`config.mk`:
```
export PLATFORM = asap7
export DESIGN_NAME = branch_resolve_unit
export DESIGN_NICKNAME = d
export VERILOG_FILES = /design/src/rtl/branch_resolve_unit.sv
export SDC_FILE = /design/constraint.sdc
export NUM_CORES = 1
export LEC_CHECK = 0
export CAP_MARGIN = 20
export CORE_MARGIN = 1
export CORE_UTILIZATION = 58
export CORNER = BC
export DETAILED_ROUTE_END_ITERATION = 6
export DONT_BUFFER_PORTS = 1
export HOLD_SLACK_MARGIN = 2.0
export PLACE_DENSITY = 0.76
export SETUP_SLACK_MARGIN = 20.0
export SYNTH_ARGS = -nofsm -noshare
export SYNTH_HDL_FRONTEND = slang
export SYNTH_SLANG_ARGS = --single-unit
```
`constraint.sdc`:
```
# times in ps, capacitances in fF
create_clock -name CLK -period 520 [get_ports CLK]
set_clock_uncertainty 20 [all_clocks]
set_input_delay 52 -clock CLK [delete_from_list [all_inputs] [get_ports CLK]]
set_output_delay 52 -clock CLK [all_outputs]
set_load 5 [all_outputs]
```
`src/rtl/branch_resolve_unit.sv`:
```
// Pairs fetch-time branch predictions with execute-time outcomes, flushing on mispredict
// and emitting BTB write/invalidate requests. Optional stats counters: define BR_STATS_EN.
module branch_resolve_unit #(
  parameter int DEPTH  = 4,
  parameter int ADDR_W = 30
) (
  input  logic              CLK,
  input  logic              RST,
  input  logic              f_valid,
  input  logic [ADDR_W-1:0] f_pc,
  input  logic              f_phit,
  input  logic [ADDR_W-1:0] f_ptarget,
  output logic              f_ready,
  input  logic              e_valid,
  input  logic              e_is_br,
  input  logic              e_taken,
  input  logic [ADDR_W-1:0] e_target,
  output logic              flush,
  output logic [ADDR_W-1:0] redirect_pc,
  output logic              upd_valid,
  output logic              upd_inval,
  output logic [ADDR_W-1:0] upd_pc,
  output logic [ADDR_W-1:0] upd_target,
  output logic              underflow,
  output logic [31:0]       br_count,
  output logic [31:0]       mispred_count
);

  localparam int PTR_W = $clog2(DEPTH);
  localparam logic [PTR_W:0] FULL_CNT = (PTR_W+1)'(DEPTH);

  typedef enum logic {RUN, RECOVER} state_t;

  state_t            state_reg;
  logic [PTR_W-1:0]  rd_ptr_reg, wr_ptr_reg;
  logic [PTR_W:0]    count_reg;

  logic [ADDR_W-1:0] pc_mem      [DEPTH];
  logic              phit_mem    [DEPTH];
  logic [ADDR_W-1:0] ptarget_mem [DEPTH];

  logic              do_pop, do_push, push_commit, mispred, taken_br;
  logic              upd_write, upd_clear;
  logic [ADDR_W-1:0] head_pc, head_ptarget, seq_pc, pred_next, actual_next;
  logic              head_phit;

  // Head is read combinationally so a resolve completes in the same cycle it arrives.
  assign head_pc      = pc_mem[rd_ptr_reg];
  assign head_phit    = phit_mem[rd_ptr_reg];
  assign head_ptarget = ptarget_mem[rd_ptr_reg];

  assign seq_pc      = head_pc + ADDR_W'(1);
  assign taken_br    = e_is_br && e_taken;
  assign pred_next   = head_phit ? head_ptarget : seq_pc;
  assign actual_next = taken_br ? e_target : seq_pc;
  assign mispred     = pred_next != actual_next;

  assign upd_write = taken_br && (!head_phit || head_ptarget != e_target);
  assign upd_clear = head_phit && !taken_br;

  assign f_ready     = (state_reg == RUN) && ((count_reg < FULL_CNT) || e_valid);
  assign do_pop      = e_valid && (count_reg != '0) && (state_reg == RUN);
  assign do_push     = f_valid && f_ready;
  assign push_commit = do_push && !(do_pop && mispred);

  always_ff @(posedge CLK) begin
    if (push_commit) begin
      pc_mem[wr_ptr_reg]      <= f_pc;
      phit_mem[wr_ptr_reg]    <= f_phit;
      ptarget_mem[wr_ptr_reg] <= f_ptarget;
    end
  end

  always_ff @(posedge CLK) begin
    if (RST) begin
      state_reg   <= RUN;
      rd_ptr_reg  <= '0;
      wr_ptr_reg  <= '0;
      count_reg   <= '0;
      flush       <= 1'b0;
      redirect_pc <= '0;
      upd_valid   <= 1'b0;
      upd_inval   <= 1'b0;
      upd_pc      <= '0;
      upd_target  <= '0;
      underflow   <= 1'b0;
    end else begin
      flush     <= 1'b0;
      upd_valid <= 1'b0;
      upd_inval <= 1'b0;
      case (state_reg)
        RUN: begin
          if (e_valid && count_reg == '0)
            underflow <= 1'b1;
          if (do_pop && mispred) begin
            state_reg   <= RECOVER;
            rd_ptr_reg  <= '0;
            wr_ptr_reg  <= '0;
            count_reg   <= '0;
            flush       <= 1'b1;
            redirect_pc <= actual_next;
          end else begin
            if (do_pop)
              rd_ptr_reg <= rd_ptr_reg + PTR_W'(1);
            if (do_push)
              wr_ptr_reg <= wr_ptr_reg + PTR_W'(1);
            if (do_push && !do_pop)
              count_reg <= count_reg + (PTR_W+1)'(1);
            else if (do_pop && !do_push)
              count_reg <= count_reg - (PTR_W+1)'(1);
          end
          if (do_pop && (upd_write || upd_clear)) begin
            upd_valid  <= 1'b1;
            upd_inval  <= upd_clear;
            upd_pc     <= head_pc;
            upd_target <= upd_clear ? '0 : e_target;
          end
        end
        RECOVER: state_reg <= RUN;
        default: state_reg <= RUN;
      endcase
    end
  end

`ifdef BR_STATS_EN
  always_ff @(posedge CLK) begin
    if (RST) begin
      br_count      <= '0;
      mispred_count <= '0;
    end else if (do_pop) begin
      if (e_is_br && br_count != 32'hFFFF_FFFF)
        br_count <= br_count + 32'd1;
      if (mispred && mispred_count != 32'hFFFF_FFFF)
        mispred_count <= mispred_count + 32'd1;
    end
  end
`else
  assign br_count      = '0;
  assign mispred_count = '0;
`endif

endmodule

```
==> results of run 1 <==
-- how the worst max path moves through the flow --
stage | startpoint | end | slack, ps | cells after the start
floorplan | flip-flop | redirect_pc[14] | 63 | 17
global placement | flip-flop | ptarget_mem[2][11] | 23 | 16
detailed placement | flip-flop | ptarget_mem[2][8] | 20 | 16
CTS | flip-flop | pc_mem[0][12] | 21 | 16
global route | flip-flop | pc_mem[3][20] | 8 | 17
finish | flip-flop | upd_pc[1] | -36 | 15
-- area by class of cell --
type,instances,area share (%)
clock inverters,5,0.141
clock buffers,29,2.37
repair inverters,1,0.0176
inverters,307,4.09
well taps,164,1.44
multi-input cells,1499,48.0
flip-flops and latches,347,30.6
repair buffers,450,12.5
tie cells,64,0.846
-- what timing repair did --
action / in CTS / in global routing
gates cloned: 1 / 21
hold buffers: 310 / 7
pin swaps: 1 / 9
setup buffers: 0 / 31
hold endpoints to repair: 300 / 7
endpoints found under the setup margin: 2 / 336
resized for setup: 1 / 79
-- worst reg2reg max path, stage delays in order, from the launching register on --
cell and delay [ps]:
DFFHQNx3 51, BUFx6f 19, BUFx12f 18, BUFx12f 21
NAND2x1 94, OA211x2 23, AO21x1 24, XNOR2x2 27
AND5x1 31, AND5x1 27, AND5x1 27, AND4x1 22
OR3x2 18, BUFx24 24, OR3x1 78, OA211x2 22
-- routing by layer --
layer  part of all wire, %  vias to the layer above  GRT usage, %
M6                       0                        2             0
M7                       0                        -             0
M2                      35                    12200          35.5
M3                      46                     1929          28.3
M4                      15                      239          4.01
M5                     3.6                        2          3.29
M1                       -                     8552             -
-- synth_stat cells (3+ instances only) --
cell type / count
AO21x1: 351
DFFHQNx1: 347
INVx1: 304
AND3x1: 257
BUFx2: 197
NAND2x1: 158
AND2x2: 124
OA211x2: 106
AOI21x1: 81
NOR2x1: 64
XNOR2x2: 56
AO211x2: 49
OR3x1: 40
BUFx3: 32
AOI211x1: 28
OA21x2: 27
OR2x2: 19
AND4x1: 16
XOR2x2: 14
AO22x1: 13
OR4x1: 12
AND5x1: 11
AO31x2: 10
OAI21x1: 8
OA31x2: 7
AOI22x1: 6
BUFx6f: 5
OR5x1: 5
AO222x2: 4
BUFx12f: 4
NAND3x1: 4
OA222x2: 4
OA22x2: 4
NAND2x2: 3
-- power groups by stage --
| stage | combinational (mW) | clock, mW | sequential, mW |
|---|---|---|---|
| floorplan | 2.81 | 0 | 2.08 |
| global placement | 3.12 | 0 | 2.11 |
| detailed placement | 3.15 | 0 | 2.11 |
| CTS | 3.24 | 0.797 | 2.07 |
| global route | 3.52 | 0.824 | 2.09 |
| finish | 3.42 | 0.798 | 2.07 |
-- cells by family (layout without fill, tap and decap cells) --
family	count (synthesis)	count (layout)	synth area share (%)
flip-flops	347	347	34.7
other	1	64	0.0150
AND/OR/NAND/NOR	716	720	22.0
XOR/XNOR	71	71	3.91
buffers and inverters	547	792	11.2
AO/OA/AOI/OAI	707	708	28.2
==> reports/metrics.cfg, run 1 <==
[critical_path]
cp-start-kind = flip-flop
critPathTopFamily = simple AND/OR/NAND/NOR gates
r2r-end = upd_pc[1]
criticalPathCategory = flip-flop to flip-flop
path_buf_inv = 4
rr_worst_depth = 15
slowest_stage = DFFHQNx3
crit_chain = BUFx6f, BUFx12f, BUFx12f, NAND2x1, OA211x2, AO21x1, XNOR2x2, AND5x1, AND5x1, AND5x1, AND4x1, OR3x2, BUFx24, OR3x1, OA211x2
critPathMostFrequentCell = AND5x1
cp_max_fo = 94
setup.worst_path.end_class = flip-flop
reg2reg_slack_ps = -36
slowest_delay_ps = 51
worstPathRequired_ps = 560
worstPathArrival_ps = 596

[sta]
final.setup.worst_slack_ps = -36.2
report.final.slew_viol_count = 0
worst_hold_slack_ps = 3.22
final.setup.tns_ps = -7638
setup-violations-final = 336
final.period_utilization_pct = 107
layout_min_cycle_time_ps = 556
tightest_slew_ps = 214
rsz0062_at_grt = true
max_freq_mhz = 1800
slew_headroom_pct = 33.2
finalHoldViolCount = 0

[route]
wl_m3_mm = 3.53
wire_per_inst_um = 2.67
final_antenna_net_count = 0
viasPerCell = 8.00
drtIter0Drc = 629
m4WireLength_mm = 1.16
firstDrtPassIters = 4
drt-total-wl_mm = 7.66
route.detailed.drc = 0
wl_m2_mm = 2.70
vias = 22900

[clocking]
cts_buffers = 19
cts.htree.levels = 1
cts-root-buf = BUFx8
path_clk_slew_ps = 16
insertion_delay_ps = 72
cts_buffer_depth = 3
cts_sinks = 347
cts_tree = done

[worst_hold_path]
hold_start = f_pc[29]
hold_path_end = pc_mem[1][29]
hold_depth = 4
hold_path.class = primary input to flip-flop

[synth]
synth.area.top_cells = DFFHQNx1 (35%), AO21x1 (11%), AND3x1 (7.7%)
synth_ff_type = DFFHQNx1
synth.distinct_cells = 48
synth_top_area_share_pct = 34.7
async_flop_share_pct = 0
yosys_register_bits = 347
netlist_area_um2 = 292
seq_area_frac_synth_pct = 34.7
synth_cells = 2389
syn_avg_cell_area_um2 = 0.122
yosysTopAreaCell = DFFHQNx1
yosys_warnings = 1

[finish]
fin_cells = 2866
syn_to_final_growth_pct = 13.4
finalInstanceArea_um2 = 331
seq_area_um2 = 101
nets = 2786
num_antenna_cells = 0
post-route-util_pct = 66.9
fill_cells = 2478
multi_input_area_um2 = 159
drive_gt1_share_pct = 34.6
mostFrequentLayoutCell = AO21x1
final_cell_mix = AO21x1 (351), DFFHQNx1 (345), BUFx2 (322), INVx1 (303), AND3x1 (255)
top_regs = pc_mem x120, ptarget_mem x120

[die]
fp.dieW_um = 24.4
initial_core_util_pct = 59.0
coreArea_um2 = 495
dieArea_um2 = 597
fp-row-count = 82
die_y_um = 24.4
io_pins = 256

[global_routing]
grt_usage_pct = 14.6
grt_max_degree = 95
grt_pass1_wl_mm = 11.0
grt_pass1_vias = 19900
grt_overflow = 0

[placed_design]
pre_cts_slack_ps = 20.5
dp.cells = 2462
post-dp-hpwl_mm = 5.24
io_buffers = 0
finalWeightedCongestion = 0.637
dpl-instance-area_um2 = 291

[power_and_ir_drop]
p_per_area_nw_per_um2 = 19000
finalPower_mw = 6.29
p_leak_nw = 221
internal_power_mw = 3.95
swShare_pct = 37.3
power.share.clock_pct = 12.7
power_frac_seq_pct = 33.0
p_sw_mw = 2.34
ir_drop_uv = 6150
combPwrFrac_pct = 54.3

[outcome]
violations = negative setup slack
outcome = finished with violations

[run]
maxCapViolations = 0

Power figures use the tool's default switching activity.
==> run 2: changes to the inputs <==
- CELL_PAD_IN_SITES_DETAIL_PLACEMENT: default -> 1
- CELL_PAD_IN_SITES_GLOBAL_PLACEMENT: default -> 1
- CORE_UTILIZATION: 58 -> 35
- PLACE_DENSITY: 0.76 -> default
- PLACE_DENSITY_LB_ADDON: default -> 0.1
==> run 2 against run 1 <==
Net effect:
- fmax is 8.8% higher
- sequential share of layout area is 0.61 points lower
- largest power group unchanged
- register-to-register slack better by 45 ps
- the flow now finishes without violations
- critical path type unchanged
- hold slack better by 3.8 ps
- largest cell class unchanged
- global-route usage is 3.3 points lower
- sequential power hardly changed
- critical path depth is 2 higher
- setup slack better by 45 ps
==> reports/metrics.cfg, run 2 (synthesis results as in run 1) <==
[finish]
fin_cells = 3033  ; +5.8%
num_antenna_cells = 0  ; unchanged
mostFrequentLayoutCell = BUFx2
finalInstanceArea_um2 = 338  ; +2.0%
syn_to_final_growth_pct = 15.7
drive_gt1_share_pct = 36.3  ; +1.7 points
post-route-util_pct = 40.9  ; -26 points
top_regs = pc_mem x120, ptarget_mem x120
final_cell_mix = BUFx2 (373), AO21x1 (350), DFFHQNx1 (345), INVx1 (303), AND3x1 (255)
nets = 2850  ; +2.3%

[sta]
worst_hold_slack_ps = 7.06  ; +3.85 ps
tightest_slew_ps = 210  ; -3.52 ps
setup-violations-final = 0  ; -100%
report.final.slew_viol_count = 0  ; unchanged
final.period_utilization_pct = 98.3  ; -8.6 points
layout_min_cycle_time_ps = 511  ; -45.0 ps
rsz0062_at_grt = true
max_freq_mhz = 1960  ; +8.8%
finalHoldViolCount = 0  ; unchanged
final.setup.tns_ps = 0  ; +7638 ps
slew_headroom_pct = 34.3  ; +1.1 points
final.setup.worst_slack_ps = 8.78  ; +45.0 ps

[route]
drtIter0Drc = 427  ; -32%
drt-total-wl_mm = 9.39  ; +23%
wl_m3_mm = 4.47  ; +27%
route.detailed.drc = 0  ; unchanged
m4WireLength_um = 607  ; -47%
wire_per_inst_um = 3.10  ; +16%
vias = 23100  ; +0.72%
firstDrtPassIters = 4  ; unchanged
viasPerCell = 7.61  ; -4.8%
wl_m2_mm = 4.02  ; +49%
final_antenna_net_count = 0  ; unchanged

[clocking]
cts_tree = done
cts-root-buf = BUFx8
cts_sinks = 347  ; unchanged
path_clk_slew_ps = 19  ; +3 ps
cts.htree.levels = 1  ; unchanged
cts_buffer_depth = 3  ; unchanged
insertion_delay_ps = 76  ; +3 ps
cts_buffers = 21  ; +2

[global_routing]
grt_pass1_vias = 20800  ; +4.3%
grt_max_degree = 83  ; -13%
grt_usage_pct = 11.2  ; -3.3 points
grt_pass1_wl_mm = 13.2  ; +19%
grt_overflow = 0  ; unchanged

[power_and_ir_drop]
p_leak_nw = 222  ; +0.49%
p_per_area_nw_per_um2 = 18900  ; -0.65%
finalPower_mw = 6.38  ; +1.4%
ir_drop_uv = 4350  ; -29%

[die]
io_pins = 256  ; unchanged
initial_core_util_pct = 35.4  ; -24 points
die_y_um = 30.9  ; +26%
coreArea_um2 = 825  ; +67%
fp-row-count = 106  ; +29%
dieArea_um2 = 954  ; +60%
fp.dieW_um = 30.9  ; +26%

[placed_design]
dpl-instance-area_um2 = 296  ; +1.8%
io_buffers = 0  ; unchanged
pre_cts_slack_ps = 14.9  ; -5.62 ps
finalWeightedCongestion = 0.595  ; -6.6%
post-dp-hpwl_mm = 6.58  ; +26%
dp.cells = 2593  ; +5.3%

[run]
maxCapViolations = 0  ; unchanged

[critical_path]
worstPathArrival_ps = 553  ; -43 ps
worstPathRequired_ps = 562  ; +2 ps
criticalPathCategory = flip-flop to flip-flop
cp-start-kind = flip-flop
setup.worst_path.end_class = flip-flop
cp_max_fo = 35  ; -63%

[worst_hold_path]
hold_path.class = primary input to flip-flop

[outcome]
outcome = completed

-- run 2: cell count changes in the layout (fill, tap and decap cells not counted), moves of 4 or more --
cell,before,now
BUFx3,67,86
AND2x2,120,113
BUFx24,4,0
AND2x4,6,12
BUFx2,322,373
BUFx4f,4,15
-- run 2: power by group --
group          internal [mW]  switching (mW)  total (mW)  leakage (nW)
Sequential              1.81           0.268        2.08          55.6
Combinational           1.74            1.78        3.52           159
Clock                  0.404           0.381       0.785          7.67
Total                   3.95            2.43        6.38           222
-- run 2: what timing repair did --
action,in CTS,in global routing
setup buffers,0,26
endpoints found under the setup margin,49,291
pin swaps,0,24
hold buffers,367,0
resized for setup,4,68
cloned,0,10
endpoints found under the hold margin,303,0
-- run 2: path summary, 6_finish.rpt --
path / from / slack [ps] / to / cells after the start
hold / removal: f_ptarget[5] / 7 / ptarget_mem[1][5] / 5
setup reg to reg: flip-flop / 9 / ptarget_mem[2][3] / 17
hold reg to reg: ptarget_mem[3][11] / 25 / ptarget_mem[3][11] / 2
setup / recovery: flip-flop / 9 / ptarget_mem[2][3] / 17
-- run 2: layout make-up --
| type | instances | area [µm²] |
|---|---|---|
| clock buffer | 33 | 7.60 |
| clock inverter | 4 | 0.671 |
| fill | 5261 | 487 |
| inverter | 307 | 13.6 |
| multi-input combinational | 1494 | 159 |
| sequential | 347 | 101 |
| tap | 266 | 7.76 |
| tie | 64 | 2.80 |
| timing repair buffer | 518 | 45.0 |
-- run 2: worst max-delay path: stages, from the launching register on --
cell      delay, ps
DFFHQNx3         60
BUFx6f           20
BUFx6f           15
AND2x2           17
AO211x2          19
AO222x2          35
OR5x1            44
OR3x1            30
XNOR2x2          26
AO21x1           19
XNOR2x2          23
AND4x1           23
AND4x1           24
AO31x2           27
BUFx4f           22
BUFx10           22
AND3x1           23
AO21x1           12
-- run 2: layer usage --
metal  up-vias  track usage (%)  share of wire [%]
M7           -                0                  0
M6           0                0                  0
M5           0             2.35                3.1
M4         187             2.28                6.5
M3        1148             22.8                 48
M2       13100             27.0                 43
M1        8671                -                  -
==> run 3: changes to the inputs <==
- CORE_ASPECT_RATIO: default -> 1.75
==> run 3 against run 2 <==
Net effect:
- flip-flop and latch count stayed put
- final cell count up 1.8%
- register-to-register slack worse by 4 ps
- utilization up 1.4 points
- total power is 4.0% higher
- wire length grew 5.6%
- sequential power hardly changed
- cell area grew 3.8%
- clock power grew 5.5%
==> reports/metrics.cfg, run 3 (synthesis results as in run 1) <==
[outcome]
outcome = completed

[finish]
final_cell_mix = AO21x1 (350), BUFx2 (346), DFFHQNx1 (345), INVx1 (302), AND3x1 (255)
top_regs = pc_mem x120, ptarget_mem x120
mostFrequentLayoutCell = AO21x1
drive_gt1_share_pct = 37.2  ; +0.90 points
nets = 2891  ; +1.4%
fill_cells = 5220  ; -0.78%
num_antenna_cells = 0  ; unchanged
syn_to_final_growth_pct = 20.1
finalInstanceArea_um2 = 351  ; +3.8%

[placed_design]
dpl-instance-area_um2 = 297  ; +0.35%
io_buffers = 0  ; unchanged
post-dp-hpwl_mm = 6.83  ; +3.8%
finalWeightedCongestion = 0.584  ; -1.9%

[power_and_ir_drop]
p_per_area_nw_per_um2 = 18900  ; +0.22%
swShare_pct = 37.5  ; -0.58 points
combPwrFrac_pct = 56.2  ; +1.1 points
power.share.clock_pct = 12.5  ; +0.2 points
internal_power_mw = 4.15  ; +5.0%
ir_drop_uv = 6190  ; +42%
p_sw_mw = 2.49  ; +2.5%
power_frac_seq_pct = 31.3  ; -1.2 points
p_leak_nw = 245  ; +11%

[global_routing]
grtUsagem3_pct = 26.9  ; +4.1 points
grt_pass1_vias = 21700  ; +4.5%
grt_usage_pct = 11.9  ; +0.67 points
use_m2_pct = 25.5  ; -1.5 points
grt_max_degree = 83  ; unchanged
grt_most_used_layer = M3
m4_usage_pct = 2.00  ; -0.28 points
grt_pass1_wl_mm = 13.8  ; +5.1%
grt_overflow = 0  ; unchanged

[route]
drt-total-wl_mm = 9.92  ; +5.6%
route.detailed.drc = 0  ; unchanged
wl_m2_mm = 3.73  ; -7.3%
firstDrtPassIters = 4  ; unchanged
wire_per_inst_um = 3.21  ; +3.7%
vias = 23400  ; +1.2%
viasPerCell = 7.57  ; -0.55%
drtIter0Drc = 400  ; -6.3%
m4WireLength_um = 634  ; +4.4%
final_antenna_net_count = 0  ; unchanged
wl_m3_mm = 5.20  ; +16%

[clocking]
cts_tree = done
cts_sinks = 347  ; unchanged
insertion_delay_ps = 74  ; -2 ps
cts.htree.levels = 1  ; unchanged
cts-root-buf = BUFx8
path_clk_slew_ps = 15  ; -4 ps
cts_buffers = 19  ; -9.5%
cts_buffer_depth = 3  ; unchanged

[sta]
rsz0062_at_grt = true
setup-violations-final = 0  ; unchanged
slew_headroom_pct = 33.5  ; -0.76 points
max_freq_mhz = 1940  ; -0.74%
final.setup.tns_ps = 0  ; unchanged
finalHoldViolCount = 0  ; unchanged
report.final.slew_viol_count = 0  ; unchanged
tightest_slew_ps = 213  ; +2.43 ps
layout_min_cycle_time_ps = 515  ; +3.80 ps
final.period_utilization_pct = 99.0  ; +0.73 points

[critical_path]
worstPathArrival_ps = 563  ; +10 ps
cp-start-kind = flip-flop
worstPathRequired_ps = 568  ; +6 ps
setup.worst_path.end_class = flip-flop
cp_max_fo = 11  ; -69%
criticalPathCategory = flip-flop to flip-flop

[die]
fp.dieW_um = 23.8  ; -23%
io_pins = 256  ; unchanged
dieArea_um2 = 958  ; +0.47%
coreArea_um2 = 828  ; +0.39%
die_y_um = 40.2  ; +30%
fp-row-count = 141  ; +33%
initial_core_util_pct = 35.2  ; -0.14 points

[worst_hold_path]
hold_path.class = primary input to flip-flop

[run]
maxCapViolations = 0  ; unchanged

==> run 3: worst max-delay path, cell delays in order, from the launching register on <==
cell	delay (ps)
DFFHQNx3	53
BUFx12f	19
INVx11	9
BUFx3	21
AO211x2	20
AO222x2	38
OR4x1	31
OR4x1	39
AO31x2	21
XNOR2x2	21
AND4x1	23
AND5x1	31
AND3x1	21
AO31x2	24
BUFx6f	18
BUFx12f	14
NAND2x2	8
BUFx6f	22
BUFx3	23
AO21x1	17
==> run 3: power by group through the flow <==
stage | logic (mW) | clock network (mW) | registers [mW]
detailed placement | 3.33 | 0 | 2.12
global placement | 3.31 | 0 | 2.11
finish | 3.73 | 0.828 | 2.08
floorplan | 2.81 | 0 | 2.08
CTS | 3.59 | 0.836 | 2.08
global route | 3.87 | 0.863 | 2.10
==> run 3: stage by stage <==
| stage | std cells | hold WS (ps) | utilization (%) | worst slack (ps) | total power [mW] |
|---|---|---|---|---|---|
| after floorplan | 2452 | 23.6 | - | 62.7 | 4.89 |
| after global placement | 2610 | 24.6 | 35.8 | -1.30 | 5.42 |
| after detailed placement | 2610 | 24.8 | 35.8 | -1.15 | 5.44 |
| after CTS | 3039 | 2.03 | 41.2 | 16.9 | 6.50 |
| after global routing | 3087 | 2.30 | 42.3 | 0.210 | 6.84 |
| final | 3087 | 4.63 | 42.3 | 4.98 | 6.64 |
==> run 3: final timing paths <==
kind         slack, ps  cells after the start          startpoint            endpoint
min                  5                      4       f_ptarget[10]  ptarget_mem[1][10]
max reg2reg          5                     19           flip-flop       pc_mem[0][10]
max                  5                     19           flip-flop       pc_mem[0][10]
min reg2reg         24                      2  ptarget_mem[2][17]  ptarget_mem[2][17]
==> run 3: cell type report <==
cell class | count | area (µm²) | area share [%]
clock buffers | 28 | 7.93 | 2.26
clock inverters | 4 | 0.714 | 0.204
inverters | 307 | 13.6 | 3.89
multi-input cells | 1494 | 159 | 45.4
flip-flops and latches | 347 | 101 | 28.9
well taps | 282 | 8.22 | 2.34
tie cells | 64 | 2.80 | 0.798
repair buffers | 560 | 56.8 | 16.2
repair inverters | 1 | 0.0875 | 0.0249
==> run 3: routing by layer <==
metal,share of wire (%),vias to the layer above
M6,0,4
M3,52,1100
M2,38,13300
M5,3.4,4
M1,-,8751
M4,6.4,170
M7,0.091,-
==> run 3: repair_timing <==
action / in CTS / in global routing
hold buffers: 343 / 1
setup endpoints to repair: 296 / 336
setup buffers: 30 / 29
gates resized for setup: 99 / 96
pin swaps: 24 / 44
endpoints found under the hold margin: 303 / 1
cloned: 24 / 18
